<file path="src/rtl/fifo_rd_stream_adapter.sv">
// Read-side adapter for async_fifo_top. It turns the FIFO's rd_en/empty/registered-dout
// interface into a valid/ready stream, using a 2-entry prefetch buffer.
//
// Handshake: a word moves downstream on every rclk edge where m_valid && m_ready.
// m_valid never depends combinationally on m_ready. Once m_valid is high it stays high,
// with m_data held stable, until that word is taken, flush is applied, or reset occurs.
module fifo_rd_stream_adapter #(
  parameter int WIDTH     = 8,
  parameter int CNT_WIDTH = 16
) (
  input  logic                 rclk,
  input  logic                 rrst_n,
  input  logic                 flush,
  input  logic                 fifo_empty,
  input  logic [WIDTH-1:0]     fifo_dout,
  output logic                 fifo_rd_en,
  output logic                 m_valid,
  input  logic                 m_ready,
  output logic [WIDTH-1:0]     m_data,
  output logic [CNT_WIDTH-1:0] word_cnt,
  output logic [1:0]           dbg_occ,
  output logic                 dbg_inflight
);

  logic [1:0]           r_occ;
  logic                 r_inflight;
  logic                 r_valid;
  logic [WIDTH-1:0]     r_buf0;
  logic [WIDTH-1:0]     r_buf1;
  logic [CNT_WIDTH-1:0] r_cnt;

  logic                 w_pop;
  logic [1:0]           w_occ_after_pop;
  logic [1:0]           w_occ_next;
  logic [2:0]           w_level;
  logic                 w_issue;

  assign w_pop           = r_valid & m_ready;
  assign w_occ_after_pop = r_occ - {1'b0, w_pop};
  assign w_occ_next      = w_occ_after_pop + {1'b0, r_inflight};

  // A read is issued only if its word is guaranteed a free slot when it arrives.
  assign w_level = {1'b0, r_occ} + {2'b00, r_inflight} - {2'b00, w_pop};
  assign w_issue = rrst_n & ~fifo_empty & ~flush & (w_level < 3'd2);

  always_ff @(posedge rclk or negedge rrst_n) begin
    if (!rrst_n) begin
      r_occ      <= 2'd0;
      r_inflight <= 1'b0;
      r_valid    <= 1'b0;
      r_buf0     <= '0;
      r_buf1     <= '0;
      r_cnt      <= '0;
    end else begin
      r_inflight <= w_issue;
      if (w_pop) begin
        r_cnt <= r_cnt + CNT_WIDTH'(1);
      end
      if (flush) begin
        r_occ   <= 2'd0;
        r_valid <= 1'b0;
      end else begin
        r_occ   <= w_occ_next;
        r_valid <= (w_occ_next != 2'd0);
        if (w_pop) begin
          r_buf0 <= r_buf1;
        end
        // The arrival goes to the first slot still free after this edge's pop.
        if (r_inflight) begin
          if (w_occ_after_pop == 2'd0) begin
            r_buf0 <= fifo_dout;
          end else begin
            r_buf1 <= fifo_dout;
          end
        end
      end
    end
  end

  assign fifo_rd_en   = w_issue;
  assign m_valid      = r_valid;
  assign m_data       = r_buf0;
  assign word_cnt     = r_cnt;
  assign dbg_occ      = r_occ;
  assign dbg_inflight = r_inflight;

endmodule

</file>
<file path="config.mk">
export PLATFORM = asap7
export DESIGN_NAME = fifo_rd_stream_adapter
export DESIGN_NICKNAME = d
export VERILOG_FILES = /design/src/rtl/fifo_rd_stream_adapter.sv
export SDC_FILE = /design/constraint.sdc
export NUM_CORES = 1
export LEC_CHECK = 0
export CAP_MARGIN = 20
export CORE_MARGIN = 1.2
export CORE_UTILIZATION = 28
export CORNER = BC
export DETAILED_ROUTE_END_ITERATION = 12
export DONT_BUFFER_PORTS = 1
export GPL_ROUTABILITY_DRIVEN = 0
export RECOVER_POWER = 25
export SLEW_MARGIN = 20
export SYNTH_ARGS = -nofsm -noshare
export SYNTH_HDL_FRONTEND = slang
export SYNTH_SLANG_ARGS = --single-unit
</file>
<file path="constraint.sdc">
# times in ps, capacitances in fF
create_clock -name rclk -period 200 [get_ports rclk]
set_input_delay 40 -clock rclk [delete_from_list [all_inputs] [get_ports rclk]]
set_output_delay 40 -clock rclk [all_outputs]
set_load 1 [all_outputs]
</file>
==> metrics.md <==
| Metric | Value |
|---|---|
| Area after DPL | 31.10 µm² |
| Failing checks | negative setup slack |
| Latest clock arrival within the worst-skew pair | 39 ps |
| Share of total power in the clock network | 16.8% |
| M3 routed WL | 240 µm |
| Routed M2 length | 216 µm |
| Pre-CTS WS | 1.274 ps |
| H-tree levels | 2 |
| Worst Tran Pin Value | about 120 ps |
| Yosys cell types | 20 |
| Final setup fails | 3 |
| Hold Path Class | in -> reg |
| Psw | around 0.37 mW |
| GRT Total Usage | approximately 4.5% |
| Routed wire length per instance | 1.737 µm |
| Largest net degree at the start of global routing | 37 |
| Cell Rows | 35 |
| Design area | ~33 µm² |
| # port buffers | 0 |
| Sw Ratio | 35.89% |
| Flop pwr share | approximately 45% |
| Critical path data arrival time | 176 ps |
| Layout Skew | approximately 3.6 ps |
| Die Y | approximately 12 µm |
| Comb power frac | 38.2% |
| Synthesis Warnings | 1 |
| Final Hold Vio Count | 0 |
| Vias in the first global route | between 1500 and 2000 |
| Post-detail-place hpwl | 404.2 µm |
| Crit path max fanout | 4 |
| Non-Filler Instances | around 300 |
| CP startpoint kind | register |
| Worst setup margin | -15.82 ps |
| RSZ-0062 raised after global routing | true |
| Max frequency | around 4.6 GHz |
| Max-cap viol count | 0 |
| DRT iter0 DRCs | 21 |
| Layout Nets | 250 |
| Number of I/O pins | 42 |
| Core area | 91.85 µm² |
| Post-synthesis sequential area ratio | 50.84% |
| Bufs on Longest Clock Path | 2 |
| Pint | 0.6523 mW |
| Routed Antenna Nets | 0 |
| Reg clk slew, reported paths | 28 ps |
| Via count | 1786 |
| Area delta synth->final | 21.62% |
| CP endpoint kind | primary output |
| Crit Path Category | reg -> out |
| Fillcell total | roughly 490 |
| Final wirelength | 535 µm |
| Routed wl M4 | 45 µm |
| Period utilization | 107.9% |
| Horiz. Die Dim | 12.19 µm |
| Total CTS buffers | 5 |
| Antenna diode count | 0 |
| Placed Cells | approximately 290 |
| Commonest non-fill, non-tap cells in the layout | 36 x INVx1, 36 x DFFASRHQNx1, 36 x TIEHIx1, 21 x OR3x1, 17 x BUFx3 |
| Synthesized flop and latch total | 36 |
| Hold WS | 1.692 ps |
| Die Area | 148.6 µm² |
| Grt ovf | 0 |
| DR DRC count | 0 |
| CTS tree | built |
| Initial Util | a little under 30% |
| # clock sinks | 36 |
| Fin crit period | 215.8 ps |
| Synth Cell Area | 26.84 µm² |
| Number of detailed-route iterations in the first pass | 3 |
| Post-Syn Area per Cell | 0.1483 µm² |
| First-pass GRT wire length | 855 µm |
| Pleak | between 15 and 20 nW |
| DR vias/cell | 5.799 |
| CTS root buf | BUFx2 |
| Relative slew slack | 62.02% |
| Setup TNS | -18.22 ps |
| WP data required | 160 ps |
| PwrDens | 31170 nW/µm² |
| Post-Syn Instances | 181 |
| Share of cells above drive strength 1 | around a quarter |
| Slew Limit Fails | 0 |
| Worst VDD drop | approximately 0.0051 V |
| Outcome | finished with violations |
cells by family after synthesis:
kind of cell / share of synthesized area (%)
other: 0.1630
XOR/XNOR: 9.777
AND/OR/NAND/NOR: 16.30
buffers and inverters: 7.605
AO/OA/AOI/OAI: 15.32
flip-flops: 50.84
cells in the mapped netlist (all sizes together):
master | n | share of area (%)
OR5 | 1 | 0.43
OA21 | 2 | 0.76
OR4 | 8 | 3.0
TIEHI | 1 | 0.16
AO21 | 6 | 2.0
AOI21 | 13 | 5.6
OR3 | 21 | 6.8
OR2 | 3 | 0.98
OAI21 | 8 | 3.5
AND4 | 2 | 0.76
NAND2 | 2 | 0.65
BUF | 5 | 1.4
NOR2 | 6 | 2.0
DFFASRHQN | 36 | 51
INV | 38 | 6.2
AND2 | 5 | 1.6
OA211 | 8 | 3.5
XNOR2 | 16 | 9.8
final timing paths:
check	startpoint	to	slack, ps	cells after the start
worst max-delay path	m_valid	fifo_rd_en	-16	5
worst min-delay path	fifo_dout[2]	r_buf1[2]	2	2
worst max register to register	word_cnt[4]	word_cnt[15]	-2	5
worst min register to register	r_buf1[0]	r_buf1[0]	38	1
max in group asynchronous	rrst_n	word_cnt[5]	155	1
min in group asynchronous	rrst_n	m_data[3]	16	1
layer usage:
metal  part of all wire [%]  up-vias  track usage (%)
M7                        0        -                0
M6                        0        0                0
M5                      6.2        0            1.837
M4                      8.4       29            2.022
M3                       45      101            8.213
M2                       40      997            9.939
M1                        -      659                -
power by group through the flow:
| stage | registers (mW) | clock network [mW] | logic, mW |
|---|---|---|---|
| CTS | 0.458 | 0.177 | 0.393 |
| global placement | 0.466 | 0 | 0.361 |
| floorplan | 0.471 | 0 | 0.279 |
| finish | 0.457 | 0.171 | 0.389 |
| detailed placement | 0.468 | 0 | 0.364 |
| global route | 0.464 | 0.182 | 0.413 |
sequential cells by signal, indices dropped and copies added (netlist names):
name	flops
m_data	8
m_valid	1
dbg_occ	2
word_cnt	16
dbg_inflight	1
r_buf1	8
timing repair:
item / CTS / global route
hold endpoints to repair: 39 / 0
pin swaps: 3 / 5
gates resized for setup: 4 / 1
setup buffers: 4 / 1
hold buffers: 2 / 0
endpoints found under the setup margin: 4 / 13
final cells by class:
cell class	instances	area [µm²]	share of cell area, %
multi-input cells	101	11.30	34.61
clock inverters	2	0.1604	0.4913
flip-flops and latches	36	13.65	41.80
tie cells	36	1.575	4.824
inverters	38	1.691	5.181
well taps	70	2.041	6.253
clock buffers	6	0.5978	1.831
repair buffers	19	1.633	5.002
through the flow:
| stage | utilization (%) | power (mW) |
|---|---|---|
| 3_5_place_dp | 33.86 | 0.8316 |
| 5_1_grt | 35.54 | 1.059 |
| 3_3_place_gp | 33.86 | 0.8268 |
| 6_report | 35.54 | 1.018 |
| 2_1_floorplan | - | 0.7497 |
| 4_1_cts | 35.38 | 1.028 |
critical path: stages (launching register included):
cell and delay [ps]:
DFFASRHQNx1 48, INVx2 13, AND2x4 17, AND4x1 11, OR5x1 33, AOI21x1 14
(Power assumes the default switching activity.)
